This design was run with modified .lib files in place of the original ASAP7 PDK's. Gate delays, capacitances and power were changed (see the excerpt below), so these are not the results of the original ASAP7. The PDK's .lef, .gds and wire RC files are unchanged.

File: src/rtl/uart_lite_pkg.sv
// rtl/uart_lite_pkg.sv - register map, bit indices and FSM states for the UART Lite register block
package uart_lite_pkg;

    localparam logic [3:0] ADDR_RX   = 4'h0;
    localparam logic [3:0] ADDR_TX   = 4'h4;
    localparam logic [3:0] ADDR_STAT = 4'h8;
    localparam logic [3:0] ADDR_CTRL = 4'hC;

    localparam int STAT_RX_VALID   = 0;
    localparam int STAT_RX_FULL    = 1;
    localparam int STAT_TX_EMPTY   = 2;
    localparam int STAT_TX_FULL    = 3;
    localparam int STAT_INTR_EN    = 4;
    localparam int STAT_OVERRUN    = 5;
    localparam int STAT_FRAME_ERR  = 6;
    localparam int STAT_PARITY_ERR = 7;

    localparam int CTRL_RST_TX  = 0;
    localparam int CTRL_RST_RX  = 1;
    localparam int CTRL_INTR_EN = 4;

    localparam logic [1:0] RESP_OKAY = 2'b00;

    typedef enum logic {W_IDLE, W_RESP} wr_state_t;
    typedef enum logic {R_IDLE, R_DATA} rd_state_t;

    // Word-aligned register match; the byte-lane bits of the address are don't-care.
    function automatic logic addr_is(input logic [3:0] addr, input logic [3:0] reg_off);
        return addr[3:2] == reg_off[3:2];
    endfunction

endpackage

File: src/rtl/axi_lite_uart_regs_if.sv
// rtl/axi_lite_uart_regs_if.sv - AXI4-Lite bus bundle for the UART Lite register block
interface axi_lite_uart_regs_if;
    logic [3:0]  s_axi_awaddr;
    logic        s_axi_awvalid;
    logic        s_axi_awready;
    logic [31:0] s_axi_wdata;
    logic [3:0]  s_axi_wstrb;
    logic        s_axi_wvalid;
    logic        s_axi_wready;
    logic [1:0]  s_axi_bresp;
    logic        s_axi_bvalid;
    logic        s_axi_bready;
    logic [3:0]  s_axi_araddr;
    logic        s_axi_arvalid;
    logic        s_axi_arready;
    logic [31:0] s_axi_rdata;
    logic [1:0]  s_axi_rresp;
    logic        s_axi_rvalid;
    logic        s_axi_rready;

    modport master (
        output s_axi_awaddr, s_axi_awvalid, s_axi_wdata, s_axi_wstrb, s_axi_wvalid,
               s_axi_bready, s_axi_araddr, s_axi_arvalid, s_axi_rready,
        input  s_axi_awready, s_axi_wready, s_axi_bresp, s_axi_bvalid,
               s_axi_arready, s_axi_rdata, s_axi_rresp, s_axi_rvalid
    );

    modport slave (
        input  s_axi_awaddr, s_axi_awvalid, s_axi_wdata, s_axi_wstrb, s_axi_wvalid,
               s_axi_bready, s_axi_araddr, s_axi_arvalid, s_axi_rready,
        output s_axi_awready, s_axi_wready, s_axi_bresp, s_axi_bvalid,
               s_axi_arready, s_axi_rdata, s_axi_rresp, s_axi_rvalid
    );
endinterface

File: src/rtl/sync_fifo.sv
// rtl/sync_fifo.sv - single-clock FIFO with wrap-bit pointers, synchronous clear, push-through when full and popping
module sync_fifo #(
    parameter int WIDTH = 8,
    parameter int DEPTH = 16
) (
    input  logic             clk,
    input  logic             rst,
    input  logic             push,
    input  logic             pop,
    input  logic             clr,
    input  logic [WIDTH-1:0] din,
    output logic [WIDTH-1:0] dout,
    output logic             full,
    output logic             empty
);
    localparam int AW = $clog2(DEPTH);

    logic [WIDTH-1:0] mem [DEPTH];
    logic [AW:0]      wr_ptr;
    logic [AW:0]      rd_ptr;
    logic             do_pop;
    logic             do_push;

    assign empty   = wr_ptr == rd_ptr;
    assign full    = (wr_ptr[AW] != rd_ptr[AW]) && (wr_ptr[AW-1:0] == rd_ptr[AW-1:0]);
    assign do_pop  = pop && !empty;
    // A slot freed by a same-cycle pop can take the incoming word even at full.
    assign do_push = push && (!full || do_pop);
    assign dout    = mem[rd_ptr[AW-1:0]];

    // Pointer update; clear wins over any push or pop in the same cycle.
    always_ff @(posedge clk) begin
        if (rst || clr) begin
            wr_ptr <= '0;
            rd_ptr <= '0;
        end else begin
            if (do_push) wr_ptr <= wr_ptr + (AW+1)'(1);
            if (do_pop)  rd_ptr <= rd_ptr + (AW+1)'(1);
        end
    end

    // Storage write; contents need no reset because the pointers gate visibility.
    always_ff @(posedge clk) begin
        if (do_push && !clr) mem[wr_ptr[AW-1:0]] <= din;
    end
endmodule

File: src/rtl/axi_lite_uart_regs.sv
// rtl/axi_lite_uart_regs.sv - AXI4-Lite UART Lite register block with TX/RX FIFOs and event interrupt
module axi_lite_uart_regs
    import uart_lite_pkg::*;
#(
    parameter int FIFO_DEPTH = 16,
    parameter int DATA_BITS  = 8
) (
    input  logic                 s_axi_aclk,
    input  logic                 s_axi_areset,
    output logic                 interrupt,
    axi_lite_uart_regs_if.slave  s_axi,
    output logic [DATA_BITS-1:0] tx_data,
    output logic                 tx_valid,
    input  logic                 tx_ready,
    input  logic [DATA_BITS-1:0] rx_data,
    input  logic                 rx_valid,
    input  logic                 rx_frame_err,
    input  logic                 rx_parity_err
);
    wr_state_t             w_state;
    rd_state_t             r_state;
    logic                  wr_fire, rd_fire;
    logic                  wr_tx, wr_ctrl, rd_rx, rd_stat;
    logic                  tx_clr, rx_clr, tx_full, tx_empty, rx_full, rx_empty;
    logic                  rx_pop_eff, overrun_set;
    logic [DATA_BITS-1:0]  rx_head;
    logic                  intr_en, overrun, frame_err, parity_err;
    logic                  tx_empty_q, rx_ne_q;
    logic [7:0]            stat_bits;
    logic [31:0]           rdata_next;
    logic                  unused_bits;

    assign unused_bits = ^{s_axi.s_axi_wstrb, s_axi.s_axi_wdata, s_axi.s_axi_awaddr[1:0], s_axi.s_axi_araddr[1:0]};

    assign wr_fire = s_axi.s_axi_awready && s_axi.s_axi_awvalid && s_axi.s_axi_wvalid;
    assign rd_fire = s_axi.s_axi_arready && s_axi.s_axi_arvalid;
    assign wr_tx   = wr_fire && addr_is(s_axi.s_axi_awaddr, ADDR_TX);
    assign wr_ctrl = wr_fire && addr_is(s_axi.s_axi_awaddr, ADDR_CTRL);
    assign rd_rx   = rd_fire && addr_is(s_axi.s_axi_araddr, ADDR_RX);
    assign rd_stat = rd_fire && addr_is(s_axi.s_axi_araddr, ADDR_STAT);
    assign tx_clr  = wr_ctrl && s_axi.s_axi_wdata[CTRL_RST_TX];
    assign rx_clr  = wr_ctrl && s_axi.s_axi_wdata[CTRL_RST_RX];

    // A byte arriving at full is only lost if the host is not popping in the same cycle.
    assign rx_pop_eff  = rd_rx && !rx_empty;
    assign overrun_set = rx_valid && rx_full && !rx_pop_eff;

    assign tx_valid           = !tx_empty;
    assign s_axi.s_axi_bresp  = RESP_OKAY;
    assign s_axi.s_axi_rresp  = RESP_OKAY;

    sync_fifo #(.WIDTH(DATA_BITS), .DEPTH(FIFO_DEPTH)) u_tx_fifo (
        .clk(s_axi_aclk), .rst(s_axi_areset), .push(wr_tx), .pop(tx_valid && tx_ready),
        .clr(tx_clr), .din(s_axi.s_axi_wdata[DATA_BITS-1:0]), .dout(tx_data),
        .full(tx_full), .empty(tx_empty)
    );

    sync_fifo #(.WIDTH(DATA_BITS), .DEPTH(FIFO_DEPTH)) u_rx_fifo (
        .clk(s_axi_aclk), .rst(s_axi_areset), .push(rx_valid), .pop(rd_rx),
        .clr(rx_clr), .din(rx_data), .dout(rx_head),
        .full(rx_full), .empty(rx_empty)
    );

    assign stat_bits[STAT_RX_VALID]   = !rx_empty;
    assign stat_bits[STAT_RX_FULL]    = rx_full;
    assign stat_bits[STAT_TX_EMPTY]   = tx_empty;
    assign stat_bits[STAT_TX_FULL]    = tx_full;
    assign stat_bits[STAT_INTR_EN]    = intr_en;
    assign stat_bits[STAT_OVERRUN]    = overrun;
    assign stat_bits[STAT_FRAME_ERR]  = frame_err;
    assign stat_bits[STAT_PARITY_ERR] = parity_err;

    // Read data selected from the current address; captured only on the AR handshake.
    always_comb begin
        rdata_next = '0;
        if (addr_is(s_axi.s_axi_araddr, ADDR_RX)) begin
            if (!rx_empty) rdata_next = 32'(rx_head);
        end else if (addr_is(s_axi.s_axi_araddr, ADDR_STAT)) begin
            rdata_next = {24'h0, stat_bits};
        end
    end

    // Write FSM: one-cycle ready pulse once both address and data are present, then hold the response.
    always_ff @(posedge s_axi_aclk) begin
        if (s_axi_areset) begin
            w_state             <= W_IDLE;
            s_axi.s_axi_awready <= 1'b0;
            s_axi.s_axi_wready  <= 1'b0;
            s_axi.s_axi_bvalid  <= 1'b0;
        end else begin
            case (w_state)
                W_IDLE: begin
                    if (wr_fire) begin
                        s_axi.s_axi_awready <= 1'b0;
                        s_axi.s_axi_wready  <= 1'b0;
                        s_axi.s_axi_bvalid  <= 1'b1;
                        w_state             <= W_RESP;
                    end else if (s_axi.s_axi_awvalid && s_axi.s_axi_wvalid && !s_axi.s_axi_awready) begin
                        s_axi.s_axi_awready <= 1'b1;
                        s_axi.s_axi_wready  <= 1'b1;
                    end else begin
                        s_axi.s_axi_awready <= 1'b0;
                        s_axi.s_axi_wready  <= 1'b0;
                    end
                end
                W_RESP: begin
                    if (s_axi.s_axi_bready) begin
                        s_axi.s_axi_bvalid <= 1'b0;
                        w_state            <= W_IDLE;
                    end
                end
                default: w_state <= W_IDLE;
            endcase
        end
    end

    // Read FSM: pulse arready, register the data on the handshake, hold it until rready.
    always_ff @(posedge s_axi_aclk) begin
        if (s_axi_areset) begin
            r_state             <= R_IDLE;
            s_axi.s_axi_arready <= 1'b0;
            s_axi.s_axi_rvalid  <= 1'b0;
            s_axi.s_axi_rdata   <= '0;
        end else begin
            case (r_state)
                R_IDLE: begin
                    if (rd_fire) begin
                        s_axi.s_axi_arready <= 1'b0;
                        s_axi.s_axi_rdata   <= rdata_next;
                        s_axi.s_axi_rvalid  <= 1'b1;
                        r_state             <= R_DATA;
                    end else begin
                        s_axi.s_axi_arready <= s_axi.s_axi_arvalid && !s_axi.s_axi_arready;
                    end
                end
                R_DATA: begin
                    if (s_axi.s_axi_rready) begin
                        s_axi.s_axi_rvalid <= 1'b0;
                        r_state            <= R_IDLE;
                    end
                end
                default: r_state <= R_IDLE;
            endcase
        end
    end

    // Control latch and sticky error flags; a new error in the clearing read cycle survives.
    always_ff @(posedge s_axi_aclk) begin
        if (s_axi_areset) begin
            intr_en    <= 1'b0;
            overrun    <= 1'b0;
            frame_err  <= 1'b0;
            parity_err <= 1'b0;
        end else begin
            if (wr_ctrl) intr_en <= s_axi.s_axi_wdata[CTRL_INTR_EN];
            overrun    <= (overrun && !rd_stat) || overrun_set;
            frame_err  <= (frame_err && !rd_stat) || (rx_valid && rx_frame_err);
            parity_err <= (parity_err && !rd_stat) || (rx_valid && rx_parity_err);
        end
    end

    // Interrupt pulse on TX-empty or RX-not-empty rising edges; enabling alone never fires.
    always_ff @(posedge s_axi_aclk) begin
        if (s_axi_areset) begin
            tx_empty_q <= 1'b1;
            rx_ne_q    <= 1'b0;
            interrupt  <= 1'b0;
        end else begin
            tx_empty_q <= tx_empty;
            rx_ne_q    <= !rx_empty;
            interrupt  <= intr_en && ((tx_empty && !tx_empty_q) || (!rx_empty && !rx_ne_q));
        end
    end
endmodule

File: src/flat_wrapper.sv
// flat-port wrapper written by rule: the top's interface ports become plain ports
module axi_lite_uart_regs_flat import uart_lite_pkg::*;
#(
    parameter int FIFO_DEPTH = 16,
    parameter int DATA_BITS  = 8
)
  (s_axi_aclk, s_axi_areset, interrupt, tx_data, tx_valid, tx_ready, rx_data, rx_valid, rx_frame_err, rx_parity_err, s_axi_s_axi_awaddr, s_axi_s_axi_awvalid, s_axi_s_axi_wdata, s_axi_s_axi_wstrb, s_axi_s_axi_wvalid, s_axi_s_axi_bready, s_axi_s_axi_araddr, s_axi_s_axi_arvalid, s_axi_s_axi_rready, s_axi_s_axi_awready, s_axi_s_axi_wready, s_axi_s_axi_bresp, s_axi_s_axi_bvalid, s_axi_s_axi_arready, s_axi_s_axi_rdata, s_axi_s_axi_rresp, s_axi_s_axi_rvalid);
  axi_lite_uart_regs_if s_axi_i ();
  input  logic s_axi_aclk;
  input  logic s_axi_areset;
  output logic interrupt;
  output logic [DATA_BITS-1:0] tx_data;
  output logic tx_valid;
  input  logic tx_ready;
  input  logic [DATA_BITS-1:0] rx_data;
  input  logic rx_valid;
  input  logic rx_frame_err;
  input  logic rx_parity_err;
  input wire logic [$bits(s_axi_i.s_axi_awaddr)-1:0] s_axi_s_axi_awaddr;
  input wire logic [$bits(s_axi_i.s_axi_awvalid)-1:0] s_axi_s_axi_awvalid;
  input wire logic [$bits(s_axi_i.s_axi_wdata)-1:0] s_axi_s_axi_wdata;
  input wire logic [$bits(s_axi_i.s_axi_wstrb)-1:0] s_axi_s_axi_wstrb;
  input wire logic [$bits(s_axi_i.s_axi_wvalid)-1:0] s_axi_s_axi_wvalid;
  input wire logic [$bits(s_axi_i.s_axi_bready)-1:0] s_axi_s_axi_bready;
  input wire logic [$bits(s_axi_i.s_axi_araddr)-1:0] s_axi_s_axi_araddr;
  input wire logic [$bits(s_axi_i.s_axi_arvalid)-1:0] s_axi_s_axi_arvalid;
  input wire logic [$bits(s_axi_i.s_axi_rready)-1:0] s_axi_s_axi_rready;
  output wire logic [$bits(s_axi_i.s_axi_awready)-1:0] s_axi_s_axi_awready;
  output wire logic [$bits(s_axi_i.s_axi_wready)-1:0] s_axi_s_axi_wready;
  output wire logic [$bits(s_axi_i.s_axi_bresp)-1:0] s_axi_s_axi_bresp;
  output wire logic [$bits(s_axi_i.s_axi_bvalid)-1:0] s_axi_s_axi_bvalid;
  output wire logic [$bits(s_axi_i.s_axi_arready)-1:0] s_axi_s_axi_arready;
  output wire logic [$bits(s_axi_i.s_axi_rdata)-1:0] s_axi_s_axi_rdata;
  output wire logic [$bits(s_axi_i.s_axi_rresp)-1:0] s_axi_s_axi_rresp;
  output wire logic [$bits(s_axi_i.s_axi_rvalid)-1:0] s_axi_s_axi_rvalid;
  assign s_axi_i.s_axi_awaddr = s_axi_s_axi_awaddr;
  assign s_axi_i.s_axi_awvalid = s_axi_s_axi_awvalid;
  assign s_axi_i.s_axi_wdata = s_axi_s_axi_wdata;
  assign s_axi_i.s_axi_wstrb = s_axi_s_axi_wstrb;
  assign s_axi_i.s_axi_wvalid = s_axi_s_axi_wvalid;
  assign s_axi_i.s_axi_bready = s_axi_s_axi_bready;
  assign s_axi_i.s_axi_araddr = s_axi_s_axi_araddr;
  assign s_axi_i.s_axi_arvalid = s_axi_s_axi_arvalid;
  assign s_axi_i.s_axi_rready = s_axi_s_axi_rready;
  assign s_axi_s_axi_awready = s_axi_i.s_axi_awready;
  assign s_axi_s_axi_wready = s_axi_i.s_axi_wready;
  assign s_axi_s_axi_bresp = s_axi_i.s_axi_bresp;
  assign s_axi_s_axi_bvalid = s_axi_i.s_axi_bvalid;
  assign s_axi_s_axi_arready = s_axi_i.s_axi_arready;
  assign s_axi_s_axi_rdata = s_axi_i.s_axi_rdata;
  assign s_axi_s_axi_rresp = s_axi_i.s_axi_rresp;
  assign s_axi_s_axi_rvalid = s_axi_i.s_axi_rvalid;
  axi_lite_uart_regs #(.FIFO_DEPTH(FIFO_DEPTH), .DATA_BITS(DATA_BITS)) u_core (.s_axi_aclk(s_axi_aclk), .s_axi_areset(s_axi_areset), .interrupt(interrupt), .s_axi(s_axi_i), .tx_data(tx_data), .tx_valid(tx_valid), .tx_ready(tx_ready), .rx_data(rx_data), .rx_valid(rx_valid), .rx_frame_err(rx_frame_err), .rx_parity_err(rx_parity_err));
endmodule
File: config.mk
export PLATFORM = asap7
export DESIGN_NAME = axi_lite_uart_regs_flat
export DESIGN_NICKNAME = d
export VERILOG_FILES = /design/src/rtl/uart_lite_pkg.sv /design/src/rtl/axi_lite_uart_regs_if.sv /design/src/rtl/sync_fifo.sv /design/src/rtl/axi_lite_uart_regs.sv /design/src/flat_wrapper.sv
export SDC_FILE = /design/constraint.sdc
export NUM_CORES = 1
export LEC_CHECK = 0
export ABC_CLOCK_PERIOD_IN_PS = 650
export BC_NLDM_LIB_FILES = /design/modified/asap7sc7p5t_AO_RVT_FF_nldm_211120.lib /design/modified/asap7sc7p5t_INVBUF_RVT_FF_nldm_220122.lib /design/modified/asap7sc7p5t_OA_RVT_FF_nldm_211120.lib /design/modified/asap7sc7p5t_SIMPLE_RVT_FF_nldm_211120.lib /design/modified/asap7sc7p5t_SEQ_RVT_FF_nldm_220123.lib
export BUFFER_PORTS_ARGS = -buffer_cell BUFx3_ASAP7_75t_R
export CAP_MARGIN = 10
export CORE_MARGIN = 2
export CORE_UTILIZATION = 40
export CORNER = BC
export DETAILED_ROUTE_END_ITERATION = 6
export HOLD_SLACK_MARGIN = 5.0
export PLACE_DENSITY = 0.67
export SLEW_MARGIN = 0
export SYNTH_ARGS = -nofsm -noshare
export SYNTH_HDL_FRONTEND = slang
export SYNTH_SLANG_ARGS = --single-unit
File: constraint.sdc
# times in ps, capacitances in fF
create_clock -name s_axi_aclk -period 650 [get_ports s_axi_aclk]
set_clock_uncertainty 20 [all_clocks]
set_input_delay 32.5 -clock s_axi_aclk [delete_from_list [all_inputs] [get_ports s_axi_aclk]]
set_output_delay 32.5 -clock s_axi_aclk [all_outputs]
set_load 2 [all_outputs]
File: asap7_excerpts/config.mk
# From asap7/config.mk (excerpt)
# The design's config.mk overrides what is set with ?=.
export DONT_USE_CELLS          = *x1p*_ASAP7* *xp*_ASAP7*
export DONT_USE_CELLS          += SDF* ICG*
export MIN_ROUTING_LAYER       ?= M2
export MIN_CLK_ROUTING_LAYER   ?= M4
export MAX_ROUTING_LAYER       ?= M7
File: asap7_excerpts/tech.lef
# From asap7/lef/asap7_tech_1x_201209.lef (excerpt)
LAYER M1
  TYPE ROUTING ;
  DIRECTION VERTICAL ;
  PITCH 0.036 ;
  WIDTH 0.018 ;
END M1
LAYER M2
  TYPE ROUTING ;
  DIRECTION HORIZONTAL ;
  WIDTH 0.018 ;
  PITCH 0.045 0.036 ;
END M2
LAYER M3
  TYPE ROUTING ;
  DIRECTION VERTICAL ;
  PITCH 0.036 ;
  WIDTH 0.018 ;
END M3
LAYER M4
  TYPE ROUTING ;
  DIRECTION HORIZONTAL ;
  PITCH 0.048 ;
  WIDTH 0.024 ;
END M4
LAYER M5
  TYPE ROUTING ;
  DIRECTION VERTICAL ;
  PITCH 0.048 ;
  WIDTH 0.024 ;
END M5
LAYER M6
  TYPE ROUTING ;
  DIRECTION HORIZONTAL ;
  PITCH 0.064 ;
  WIDTH 0.032 ;
END M6
LAYER M7
  TYPE ROUTING ;
  DIRECTION VERTICAL ;
  PITCH 0.064 ;
  WIDTH 0.032 ;
  TYPE ROUTING ;
  DIRECTION VERTICAL ;
END M7
# From asap7/lef/asap7sc7p5t_28_R_1x_220121a.lef (excerpt)
SITE asap7sc7p5t
  CLASS CORE ;
  SIZE 0.054 BY 0.270 ;
END asap7sc7p5t
File: asap7_excerpts/setRC.tcl
# From asap7/setRC.tcl (excerpt)
# Resistance in kohm and capacitance in fF, per um of wire. Final timing uses extracted values instead.
set_layer_rc -layer M2 -resistance 4.62311E-02 -capacitance 1.84542E-01
set_layer_rc -layer M3 -resistance 3.63251E-02 -capacitance 1.53955E-01
set_layer_rc -layer M4 -resistance 2.03083E-02 -capacitance 1.89434E-01
set_layer_rc -layer M5 -resistance 1.93005E-02 -capacitance 1.71593E-01
set_layer_rc -layer M6 -resistance 1.18619E-02 -capacitance 1.76146E-01
set_layer_rc -layer M7 -resistance 1.25311E-02 -capacitance 1.47030E-01
set_wire_rc -signal -resistance 3.23151E-02 -capacitance 1.73323E-01
set_wire_rc -clock -resistance 5.13971E-02 -capacitance 1.44549E-01
File: asap7_excerpts/modified/cells.lib
/* Modified .lib (not the original ASAP7 values) */
/* Excerpt of the modified library that the flow read. It holds, for a selection of cell families,
   the type with the most instances after synthesis. Some cells of the worst setup path after layout
   are included. Delay tables are given for some arcs of that path, cut to the rows and columns near
   its slews and loads. Where several tables fit an arc's edges, the slowest sets its delay; tables
   that set no delay on this path are left out. Further tables are examples, with their first few
   index points only. Units and nominal conditions, the same in each file, are given once.
   Everything else is left out. */
/* /design/modified/asap7sc7p5t_AO_RVT_FF_nldm_211120.lib (modified) */
library (asap7sc7p5t_AO_RVT_FF_nldm_211120) {
  delay_model : table_lookup;
  capacitive_load_unit (1,ff);
  leakage_power_unit : "1pW";
  time_unit : "1ps";
  voltage_unit : "1V";
  nom_voltage : 0.77;
  lu_table_template (delay_template_7x7_x1) {
    variable_1 : input_net_transition;
    variable_2 : total_output_net_capacitance;
  }
  power_lut_template (power_template_7x7_x1) {
    variable_1 : input_transition_time;
    variable_2 : total_output_net_capacitance;
  }
  cell (AO21x1_ASAP7_75t_R) {
    area : 0.08748;
    leakage_power () {
      value : 62.3315;
    }
    pin (Y) {
      direction : output;
      function : "(A1 * A2) + (B)";
      timing () {
        related_pin : "A2";
        timing_sense : positive_unate;
        timing_type : combinational;
        cell_fall (delay_template_7x7_x1) {
          index_1 ("10, 20");
          index_2 ("0.72, 1.44, 2.88");
          values ( \
            "14.448, 16.5454, 20.1947", \
            "16.9662, 19.093, 22.7735" \
          );
        }
      }
      internal_power () {
        related_pin : "B";
        when : "(!A1 * !A2)";
        rise_power (power_template_7x7_x1) {
          index_1 ("5, 10, 20");
          index_2 ("0.72, 1.44");
          values ( \
            "0.105879, 0.11086", \
            "0.100795, 0.104893", \
            "0.097818, 0.101533" \
          );
        }
      }
    }
    pin (A1) {
      direction : input;
      capacitance : 0.694409;
      rise_capacitance : 0.694409;
      fall_capacitance : 0.684989;
    }
    pin (A2) {
      direction : input;
      capacitance : 0.710274;
      rise_capacitance : 0.710274;
      fall_capacitance : 0.710081;
    }
    pin (B) {
      direction : input;
      capacitance : 0.710599;
      rise_capacitance : 0.702036;
      fall_capacitance : 0.710599;
    }
  }
}
/* /design/modified/asap7sc7p5t_INVBUF_RVT_FF_nldm_220122.lib (modified) */
library (asap7sc7p5t_INVBUF_RVT_FF_nldm_211120) {
  lu_table_template (delay_template_7x7_x1) {
    variable_1 : input_net_transition;
    variable_2 : total_output_net_capacitance;
  }
  cell (BUFx2_ASAP7_75t_R) {
    area : 0.0729;
    leakage_power () {
      value : 46.0987;
    }
    pin (Y) {
      direction : output;
      function : "A";
    }
    pin (A) {
      direction : input;
      capacitance : 0.669369;
      rise_capacitance : 0.669369;
      fall_capacitance : 0.668979;
    }
  }
  cell (BUFx3_ASAP7_75t_R) {
    area : 0.08748;
    pin (Y) {
      direction : output;
      function : "A";
      timing () {
        related_pin : "A";
        timing_sense : positive_unate;
        timing_type : combinational;
        cell_rise (delay_template_7x7_x1) {
          index_1 ("5, 10, 20, 40");
          index_2 ("23.04, 46.08, 92.16");
          values ( \
            "33.0364, 54.245, 96.5778", \
            "34.5857, 55.7911, 98.1259", \
            "37.3837, 58.6051, 100.935", \
            "41.245, 62.4778, 104.798" \
          );
        }
      }
    }
    pin (A) {
      direction : input;
      capacitance : 0.804475;
      rise_capacitance : 0.804305;
      fall_capacitance : 0.804475;
    }
  }
  cell (INVx1_ASAP7_75t_R) {
    area : 0.04374;
    leakage_power () {
      value : 24.4622;
    }
    pin (Y) {
      direction : output;
      function : "!A";
      timing () {
        related_pin : "A";
        timing_sense : negative_unate;
        timing_type : combinational;
        cell_fall (delay_template_7x7_x1) {
          index_1 ("160, 320");
          index_2 ("11.52, 23.04, 46.08");
          values ( \
            "82.6317, 124.535, 189.584", \
            "107.758, 163.173, 246.835" \
          );
        }
      }
    }
    pin (A) {
      direction : input;
      capacitance : 0.594833;
      rise_capacitance : 0.5948;
      fall_capacitance : 0.594833;
    }
  }
}
/* /design/modified/asap7sc7p5t_OA_RVT_FF_nldm_211120.lib (modified) */
library (asap7sc7p5t_OA_RVT_FF_nldm_211120) {
  lu_table_template (delay_template_7x7_x1) {
    variable_1 : input_net_transition;
    variable_2 : total_output_net_capacitance;
  }
  cell (OA211x2_ASAP7_75t_R) {
    area : 0.11664;
    pin (Y) {
      direction : output;
      function : "(A1 * B * C) + (A2 * B * C)";
      timing () {
        related_pin : "B";
        timing_sense : positive_unate;
        timing_type : combinational;
        when : "(A1 * A2 * C)";
        cell_fall (delay_template_7x7_x1) {
          index_1 ("80, 160, 320");
          index_2 ("1.44, 2.88, 5.76");
          values ( \
            "59.3934, 63.1354, 68.9961", \
            "79.6409, 83.809, 90.1667", \
            "109.92, 114.612, 121.74" \
          );
        }
      }
    }
    pin (A1) {
      direction : input;
      capacitance : 0.557401;
      rise_capacitance : 0.552738;
      fall_capacitance : 0.557401;
    }
    pin (A2) {
      direction : input;
      capacitance : 0.587532;
      rise_capacitance : 0.587169;
      fall_capacitance : 0.587532;
    }
    pin (B) {
      direction : input;
      capacitance : 0.450128;
      rise_capacitance : 0.450128;
      fall_capacitance : 0.4432;
    }
    pin (C) {
      direction : input;
      capacitance : 0.460679;
      rise_capacitance : 0.460679;
      fall_capacitance : 0.452316;
    }
  }
  cell (OA21x2_ASAP7_75t_R) {
    area : 0.10206;
    leakage_power () {
      value : 58.0126;
    }
    pin (Y) {
      direction : output;
      function : "(A1 * B) + (A2 * B)";
      timing () {
        related_pin : "B";
        timing_sense : positive_unate;
        timing_type : combinational;
        when : "(A1 * A2)";
        cell_fall (delay_template_7x7_x1) {
          index_1 ("10, 20");
          index_2 ("1.44, 2.88");
          values ( \
            "17.2449, 19.7558", \
            "20.9751, 23.5315" \
          );
        }
      }
    }
    pin (A1) {
      direction : input;
      capacitance : 0.636908;
      rise_capacitance : 0.628424;
      fall_capacitance : 0.636908;
    }
    pin (A2) {
      direction : input;
      capacitance : 0.667945;
      rise_capacitance : 0.667945;
      fall_capacitance : 0.667874;
    }
    pin (B) {
      direction : input;
      capacitance : 0.655411;
      rise_capacitance : 0.655411;
      fall_capacitance : 0.64813;
    }
  }
}
/* /design/modified/asap7sc7p5t_SIMPLE_RVT_FF_nldm_211120.lib (modified) */
library (asap7sc7p5t_SIMPLE_RVT_FF_nldm_250407) {
  lu_table_template (delay_template_7x7) {
    variable_1 : input_net_transition;
    variable_2 : total_output_net_capacitance;
  }
  power_lut_template (power_template_7x7) {
    variable_1 : input_transition_time;
    variable_2 : total_output_net_capacitance;
  }
  cell (AND4x1_ASAP7_75t_R) {
    area : 0.10206;
    cell_leakage_power : 50.5047;
    leakage_power () {
      value : 50.5047;
    }
    pin (Y) {
      direction : output;
      function : "(A * B * C * D)";
      timing () {
        related_pin : "A";
        timing_sense : positive_unate;
        timing_type : combinational;
        cell_rise (delay_template_7x7) {
          index_1 ("5, 10, 20");
          index_2 ("0.72, 1.44");
          values ( \
            "14.4661, 16.6589", \
            "15.3458, 17.5377", \
            "17.3152, 19.497" \
          );
        }
      }
    }
    pin (A) {
      direction : input;
      capacitance : 0.591831;
      rise_capacitance : 0.590749;
      fall_capacitance : 0.591831;
    }
    pin (B) {
      direction : input;
      capacitance : 0.552473;
      rise_capacitance : 0.552473;
      fall_capacitance : 0.542984;
    }
    pin (C) {
      direction : input;
      capacitance : 0.5509;
      rise_capacitance : 0.5509;
      fall_capacitance : 0.540569;
    }
    pin (D) {
      direction : input;
      capacitance : 0.56705;
      rise_capacitance : 0.56705;
      fall_capacitance : 0.556063;
    }
  }
  cell (NAND2x1_ASAP7_75t_R) {
    area : 0.08748;
    cell_leakage_power : 46.7346;
    leakage_power () {
      value : 46.7346;
    }
    pin (Y) {
      direction : output;
      function : "(!A) + (!B)";
      timing () {
        related_pin : "A";
        timing_sense : negative_unate;
        timing_type : combinational;
        cell_rise (delay_template_7x7) {
          index_1 ("5, 10, 20");
          index_2 ("0.72, 1.44");
          values ( \
            "8.68553, 10.9281", \
            "10.5213, 12.7772", \
            "13.7696, 16.4538" \
          );
        }
      }
      internal_power () {
        related_pin : "B";
        rise_power (power_template_7x7) {
          index_1 ("5, 10");
          index_2 ("0.72, 1.44");
          values ( \
            "0.256402, 0.28033", \
            "0.233854, 0.254614" \
          );
        }
      }
    }
    pin (A) {
      direction : input;
      capacitance : 1.13293;
      rise_capacitance : 1.13293;
      fall_capacitance : 1.09758;
    }
    pin (B) {
      direction : input;
      capacitance : 1.13458;
      rise_capacitance : 1.13289;
      fall_capacitance : 1.13458;
    }
  }
  cell (NOR2x1_ASAP7_75t_R) {
    area : 0.08748;
    cell_leakage_power : 40.3682;
    leakage_power () {
      value : 40.3682;
    }
    pin (Y) {
      direction : output;
      function : "(!A * !B)";
      timing () {
        related_pin : "A";
        timing_sense : negative_unate;
        timing_type : combinational;
        cell_rise (delay_template_7x7) {
          index_1 ("5, 10, 20");
          index_2 ("0.72, 1.44, 2.88");
          values ( \
            "6.93307, 8.86336, 12.6387", \
            "8.1784, 10.1703, 13.9646", \
            "9.78279, 12.1577, 16.3737" \
          );
        }
      }
    }
    pin (A) {
      direction : input;
      capacitance : 0.99139;
      rise_capacitance : 0.958003;
      fall_capacitance : 0.99139;
    }
    pin (B) {
      direction : input;
      capacitance : 1.00481;
      rise_capacitance : 1.00481;
      fall_capacitance : 1.00303;
    }
  }
  cell (OR3x1_ASAP7_75t_R) {
    area : 0.08748;
    cell_leakage_power : 38.5876;
    leakage_power () {
      value : 38.5876;
    }
    pin (Y) {
      direction : output;
      function : "(A) + (B) + (C)";
      timing () {
        related_pin : "C";
        timing_sense : positive_unate;
        timing_type : combinational;
        cell_fall (delay_template_7x7) {
          index_1 ("10, 20, 40");
          index_2 ("0.72, 1.44, 2.88, 5.76");
          values ( \
            "16.0934, 18.0949, 21.4163, 27.1778", \
            "17.4215, 19.4138, 22.7368, 28.5032", \
            "19.4113, 21.4694, 24.8883, 30.7363" \
          );
        }
      }
    }
    pin (A) {
      direction : input;
      capacitance : 0.62101;
      rise_capacitance : 0.62101;
      fall_capacitance : 0.619844;
    }
    pin (B) {
      direction : input;
      capacitance : 0.582528;
      rise_capacitance : 0.571387;
      fall_capacitance : 0.582528;
    }
    pin (C) {
      direction : input;
      capacitance : 0.613955;
      rise_capacitance : 0.601505;
      fall_capacitance : 0.613955;
    }
  }
  cell (TIELOx1_ASAP7_75t_R) {
    area : 0.04374;
    cell_leakage_power : 1.07552;
    leakage_power () {
      value : 1.07552;
    }
    pin (L) {
      direction : output;
      function : "0";
    }
  }
  cell (XNOR2x2_ASAP7_75t_R) {
    area : 0.16038;
    cell_leakage_power : 135.841;
    leakage_power () {
      value : 135.841;
    }
    pin (Y) {
      direction : output;
      function : "(A * B) + (!A * !B)";
      timing () {
        related_pin : "A";
        timing_sense : non_unate;
        timing_type : combinational;
        cell_rise (delay_template_7x7) {
          index_1 ("5, 10");
          index_2 ("1.44, 2.88");
          values ( \
            "22.3941, 24.8429", \
            "23.642, 26.0966" \
          );
        }
      }
    }
    pin (A) {
      direction : input;
      capacitance : 1.30951;
      rise_capacitance : 1.30175;
      fall_capacitance : 1.30951;
    }
    pin (B) {
      direction : input;
      capacitance : 1.22735;
      rise_capacitance : 1.22735;
      fall_capacitance : 1.11104;
    }
  }
}
/* /design/modified/asap7sc7p5t_SEQ_RVT_FF_nldm_220123.lib (modified) */
library (asap7sc7p5t_SEQ_RVT_FF_nldm_220123) {
  lu_table_template (delay_template_7x7) {
    variable_1 : input_net_transition;
    variable_2 : total_output_net_capacitance;
  }
  power_lut_template (passive_power_template_7x1) {
    variable_1 : input_transition_time;
  }
  cell (DFFHQNx1_ASAP7_75t_R) {
    area : 0.2916;
    leakage_power () {
      value : 87.4048;
    }
    pin (QN) {
      direction : output;
      function : "IQN";
      timing () {
        related_pin : "CLK";
        timing_sense : non_unate;
        timing_type : rising_edge;
        cell_rise (delay_template_7x7) {
          index_1 ("5, 10, 20");
          index_2 ("0.72, 1.44, 2.88");
          values ( \
            "32.4047, 35.6028, 40.8316", \
            "33.9147, 37.0745, 42.3093", \
            "36.376, 39.576, 44.8039" \
          );
        }
      }
    }
    pin (CLK) {
      direction : input;
      capacitance : 0.642072;
      rise_capacitance : 0.636462;
      fall_capacitance : 0.642072;
      internal_power () {
        when : "(!D * !QN)";
        fall_power (passive_power_template_7x1) {
          index_1 ("5, 10, 20");
          values ( \
            "0.759136, 0.753008, 0.747554" \
          );
        }
      }
    }
    pin (D) {
      direction : input;
      capacitance : 0.76426;
      rise_capacitance : 0.76426;
      fall_capacitance : 0.761685;
    }
    ff (IQN,IQNN) {
      clocked_on : "CLK";
      next_state : "!D";
    }
  }
}
# results with the modified .lib
======== Word-level counts from Yosys, hierarchy flattened ========
Memories as Yosys holds them, arrays and structs flattened. A register that Yosys moved wholly into a read port is not among the register bits.
Index checks and enable logic that the tools add are counted.
cells by class
  muxes and demuxes ....................... 26
  add/subtract/negate cells ............... 4
  bitwise gates (word level) .............. 2
  reduce and logical (&&, ||, !) cells .... 55
  eq/ne operators ......................... 13
operators by type and width
  cell                 count
  $mux 32              1
  $logic_and 1x1->1    31
  $add 5x1->5 const B  4
  $mux 4               4
  $mux 8               2
  $mux 1               15
  $logic_not 1->1      12
  $eq 5x5->1           2
  $eq 4x4->1           2
  $logic_or 1x1->1     8
  $pmux 1 s2           4
  $reduce_and 2->1     3
  $eq 2x2->1 const B   2
  $ne 2x1->1 const B   2
  $ne 2x2->1 const B   2
  $eq 2x1->1 const B   1
  $logic_not 2->1      1
  $ne 1x1->1           2
  $not 1->1            2
storage, ports and cells
  output and inout bits ................... 51
  RAM bits ................................ 256
  word-level logic and storage cells ...... 120
  register bits ........................... 65
  memories kept ........................... 2
memories
  name                  words  bits a word  read ports  clocked after Yosys merged registers in  write ports  RTL line         RTL
  u_core.u_rx_fifo.mem  16     8            1           1                                        1            sync_fifo.sv:18  logic [WIDTH-1:0] mem [DEPTH];
  u_core.u_tx_fifo.mem  16     8            1           1                                        1            sync_fifo.sv:18

======== Longest topological paths before layout ========
  word-level depth ........................ 9
  depth in mapped cells ................... 8
  gate-level depth less buffers ........... 5

======== By module ========
From an unflattened synthesis, not the netlist that was laid out.
second synthesis, totals
  cell total of the unflattened synthesis .. 1,697
  area total of the unflattened synthesis .. 218.044 um2
by module, submodules not included
  module                         seq. area each (um2)  cells an instance  area an instance (um2)  instances
  sync_fifo at u_core.u_tx_fifo  41.407                785                101.273                 1
  sync_fifo at u_core.u_rx_fifo  41.407                764                99.975                  1
  axi_lite_uart_regs             6.124                 148                16.796                  1

======== Worst setup path after synthesis ========
Ideal clock, no wire load.
  path kind ............................... register to register
  start point ............................. reg u_core.u_tx_fifo.wr_ptr[2]
  end point ............................... mem u_core.u_tx_fifo.mem[4][0]
  clock period less this slack ............ 265.7 ps
  library setup time ...................... 14.7 ps
  slack ................................... 384.3 ps
  cell stages (with the launch flop) ...... 8
  arrival ................................. 231.1 ps
  cells stage by stage .................... DFFHQNx1 > XNOR2x2 > AND5x1 > BUFx3 > BUFx4f > AOI211x1 > NAND2x2 > AO21x1
on the way
  longest elaborated chain between the ends .. 9
  elaborated cells between the ends (all ways) .. 12
RTL lines
  item                          RTL line                                   RTL
  start, declared               sync_fifo.sv:19                            logic [AW:0] wr_ptr;
  start signal, assigned        sync_fifo.sv:37                            if (do_push) wr_ptr <= wr_ptr + (AW+1)'(1);
  $eq 5x5->1                    sync_fifo.sv:24                            assign empty = wr_ptr == rd_ptr;
  $logic_not 1->1               sync_fifo.sv:26, axi_lite_uart_regs.sv:48
  $logic_and 1x1->1             axi_lite_uart_regs.sv:53                   .clk(s_axi_aclk), .rst(s_axi_areset), .push(wr_tx), .pop(tx_valid && tx_ready),
  $logic_and 1x1->1             sync_fifo.sv:26                            assign do_pop = pop && !empty;
  $logic_or 1x1->1              sync_fifo.sv:28                            assign do_push = push && (!full || do_pop);
  $logic_and 1x1->1             sync_fifo.sv:28
  $logic_and 1x1->1             sync_fifo.sv:44                            if (do_push && !clr) mem[wr_ptr[AW-1:0]] <= din;
  $mux 1                        sync_fifo.sv:44
  $mux 1 (not written as such)  sync_fifo.sv:44
  end, declared                 sync_fifo.sv:18
Parallel ways exist; a longest one is shown, timed or not.

======== The excerpt's cells in the synthesized netlist ========
instances and area
  library cell      count  area (um2)
  DFFHQNx1          305    88.938
  NAND2x1           244    21.345
  INVx1             235    10.279
  AO21x1            176    15.396
  BUFx2             151    11.008
  OA21x2            148    15.105
  AND4x1            131    13.370
  OA211x2           121    14.113
  OR3x1             44     3.849
  NOR2x1            23     2.012
  XNOR2x2           14     2.245
  BUFx3             9      0.787
  TIELOx1           1      0.044
  other types (24)  173    23.605
  total             1,775  222.097

======== Slew, load and delay along the final worst setup path ========
Extracted parasitics: loads include the wires, and delays are computed at the effective capacitance, not at the whole load.
launch
  path kind ............................... register to output
  clock arrival at the launching flip-flop .. 73.4 ps
arc by arc
  library cell  pins       transitions   input wire delay (ps)  slew at the input (ps)  fanout  load capacitance (fF)  arc delay (ps)  arrival at the output (ps)
  DFFHQNx1      CLK -> QN  rise -> rise  0.0                    16.8                    1       0.83                   36.1            109.5
  BUFx3         A -> Y     rise -> rise  0.0                    12.5                    65      59.00                  49.2            158.7
  INVx1         A -> Y     rise -> fall  37.8                   178.3                   22      17.34                  105.6           302.1
  OA211x2       B -> Y     fall -> fall  3.4                    153.5                   1       0.70                   75.9            381.4
  OR3x1         C -> Y     fall -> fall  0.1                    16.5                    1       1.72                   19.5            401.0
  OA21x2        B -> Y     fall -> fall  0.4                    12.0                    1       1.27                   17.6            419.0
  AO21x1        A2 -> Y    fall -> fall  0.2                    12.1                    1       1.22                   16.4            435.6
  BUFx3         A -> Y     fall -> fall  0.2                    10.4                    1       2.25                   15.3            451.0
end of the path
  arrival ................................. 451.3 ps
  required time ........................... 597.5 ps
  slack ................................... 146.2 ps

# results with the modified .lib
==> results.md <==
* Outcome: finished clean
* First-pass GRT wire length at roughly 7400 um
* Initial Utilization at around two fifths
* M3 Routed Length at ~2400 um
* Clock Path Buffers at 3
* Commonest non-fill, non-tap cells in the layout: DFFHQNx1, NAND2x1, INVx1
* Slowest-stage cell, CP: INVx1
* Worst Setup Start Kind: flip-flop
* Final core occ at between 40% and 50%
* Arr. time, crit path at approximately 450 ps
* Final hold viol count at 0
* Synth Flop Type: DFFHQNx1
* Largest stage delay, worst path at around 110 ps
* Die span in y at roughly 28 um
* Die Span X at 27.6 um
* Hold/Removal Path Class: in2reg
* Post-synthesis area per instance at ~0.13 um^2
* CP top delay family: buffers and inverters
* Netlist Area Pre-Place at about 220 um^2
* Remaining DRCs at 0
* Clock latency on the worst-skew pair at between 70 and 80 ps
* Most used cell, CP: BUFx3
* Routed vias/inst at just under 8
* Max_slew headroom at 21.4%
* Nets at about 1900
* HP Start: s_axi_s_axi_wdata[1]
* Count of cell types in the netlist at 37
* Starting DRT DRC Count at 388
* CTS root buffer: BUFx8
* M2 WL at 1960 um
* Routability Congestion at about 0.55
* Layout cell share with drive strength beyond 1 at 31.2%
* Clk sinks at just over 300
* Ys Warns at 1
* Worst Path Required at about 600 ps
* Leakage power at ~100 nW
* Commonest non-fill, non-tap cell in the layout: DFFHQNx1
* Power Dens Cells at 6830 nW/um^2
* Unrepaired setup endpoints after global routing: false
* Num CTS Buffers at 17
* CTS tree: done
* Count of pins over their slew limit at 0
* Maximum vdd drop at between 0.003 and 0.004 V
* DP HPWL at 3010 um
* Buf/Inv on CP at 3
* Global Route Usage Sum at roughly 7.3%
* Initial DRT Pass Iterations at 4
* Fmax at 1980 MHz
* Largest net degree at the start of global routing at 84
* Post-CTS Resized at 0
* Post-synthesis cell count at ~1800
* Setup TNS at 0 ps
* Post-synthesis sequential area ratio at between 40% and 50%
* Seq cells post-synth at slightly above 300
* Top-area cell type share of the netlist area at between 40% and 50%
* Vias in the first global route at 13800
* Top post-synthesis cells by area: DFFHQNx1, NAND2x1, AO21x1
* Crit path max fanout at 65
* Average routed wire per standard cell at around 2.4 um
* Critical path class: reg2out
* Clock-pin slew on the worst setup and hold paths at approximately 23 ps
* Layout fillers at between 2000 and 3000
* RR Startpoint: u_core.u_tx_fifo.wr_ptr[2]
* CORE AREA at about 550 um^2
* Biggest area consumer among synthesized cells: DFFHQNx1
* Vias at between 15000 and 20000
* M4 wire length at 395 um
* Area grow syn2layout at 6.70%
* Final worst-path cycle share at roughly 78%
* Setup Viol. Count Final at 0
* Asr flop ratio synth at 0%
* Worst Tran Pin Value at 251 ps
* Antenna-violating nets left at 0
* ANT cells at 0
* Ports at 114
* Congestion Overflow GR at 0
* # rows at 86
* Multi-input gate area at 110 um^2
* Maximum capacitance violations at 0
* Register area at roughly 89 um^2
* CP Capture Type: output port
* Fin crit period at slightly above 500 ps
* Die footprint at ~760 um^2
* Final wirelength at 4830 um
* Worst path cell trace: BUFx3, INVx1, OA211x2, OR3x1, OA21x2, AO21x1, BUFx3
* PortBufs at 53
* H-tree depth at 1
where the power goes:
part           leakage (nW)  switching (W)  internal [W]
Clock                  3.30       0.000299      0.000276
Combinational          69.3       0.000108      0.000104
Sequential             26.6      0.0000251      0.000807
Total                  99.2       0.000432       0.00119
kinds of logic (layout without fill, tap and decap cells):
kind of cell,Yosys count,after routing,share of synthesized area (%)
simple gates,552,552,24.3
compound gates,492,492,23.6
flops,305,305,40.0
other cells,1,28,0.0197
buf+inv,400,445,10.2
xor+xnor,25,25,1.81
worst reg2reg max path: stages, from the launching register on:
cell and delay (ps):
DFFHQNx1 72, XNOR2x2 37, AND5x1 62, AOI211x1 79
NAND2x2 51, AO21x1 21
cells in the mapped netlist (2+ instances only):
library cell / number
NAND3x1: 2
AOI221x1: 2
NAND2x1: 244
BUFx3: 9
OR3x1: 44
AND4x1: 131
OR4x1: 12
BUFx2: 151
OA33x2: 14
XNOR2x2: 14
INVx1: 235
AND5x1: 4
OA21x2: 148
BUFx6f: 2
OA211x2: 121
AOI21x1: 3
XOR2x2: 10
NOR2x1: 23
OAI21x1: 11
AO211x2: 14
AND3x1: 42
AO21x1: 176
DFFHQNx1: 305
NAND3x2: 14
BUFx4f: 2
OR5x1: 6
OR2x2: 5
AND2x2: 22
metrics by stage:
stage               instance area [um^2]  total power, W  std cells  setup slack (ps)  hold WS, ps
floorplan                            223         0.00103       1802               384         16.1
global placement                     221         0.00105       1870               249         17.1
detailed placement                   222         0.00105       1871               248         17.4
CTS                                  237         0.00162       2019               165         6.12
global route                         237         0.00165       2019               141         8.29
finish                               237         0.00162       2019               146         8.36
sequential cells by signal, summed over array words and instances, names as in the netlist, 5 cells and up, named ones only:
register                  flops
u_core.u_rx_fifo.wr_ptr       5
u_core.u_rx_fifo.rd_ptr       5
u_core.s_axi.s_axi_rdata      8
u_core.u_tx_fifo.mem        128
u_core.u_tx_fifo.rd_ptr       5
u_core.u_tx_fifo.wr_ptr       5
u_core.u_rx_fifo.mem        128
per-layer routing:
| metal | global-route usage (%) | up-vias | part of all wire (%) |
|---|---|---|---|
| M4 | 1.20 | 87 | 8.2 |
| M1 | - | 6118 | - |
| M5 | 1.09 | 0 | 2.0 |
| M3 | 15.1 | 815 | 49 |
| M7 | 0 | - | 0 |
| M6 | 0 | 0 | 0 |
| M2 | 18.0 | 8598 | 41 |
final timing paths:
path	slack, ps	cells past startpoint	to
worst max-delay path	146	7	tx_data[4]
worst min-delay path	8	6	u_core.u_tx_fifo.mem[4][1]
worst max register to register	295	5	u_core.u_tx_fifo.mem[4][2]
worst min register to register	18	1	u_core.u_tx_fifo.mem[4][1]
what timing repair did:
action | 4_1_cts | 5_1_grt
hold buffers | 122 | 0
setup buffers | 0 | 0
hold endpoints to repair | 305 | 0
layout make-up:
class / instances / share of cell area (%)
multi-input cells: 1069 / 46.6
flip-flops and latches: 305 / 37.5
repair buffers: 183 / 6.20
inverters: 236 / 4.36
clock buffers: 19 / 2.21
well taps: 172 / 2.12
tie cells: 28 / 0.517
clock inverters: 7 / 0.431
Note: power is estimated with default switching activity, not from simulation.
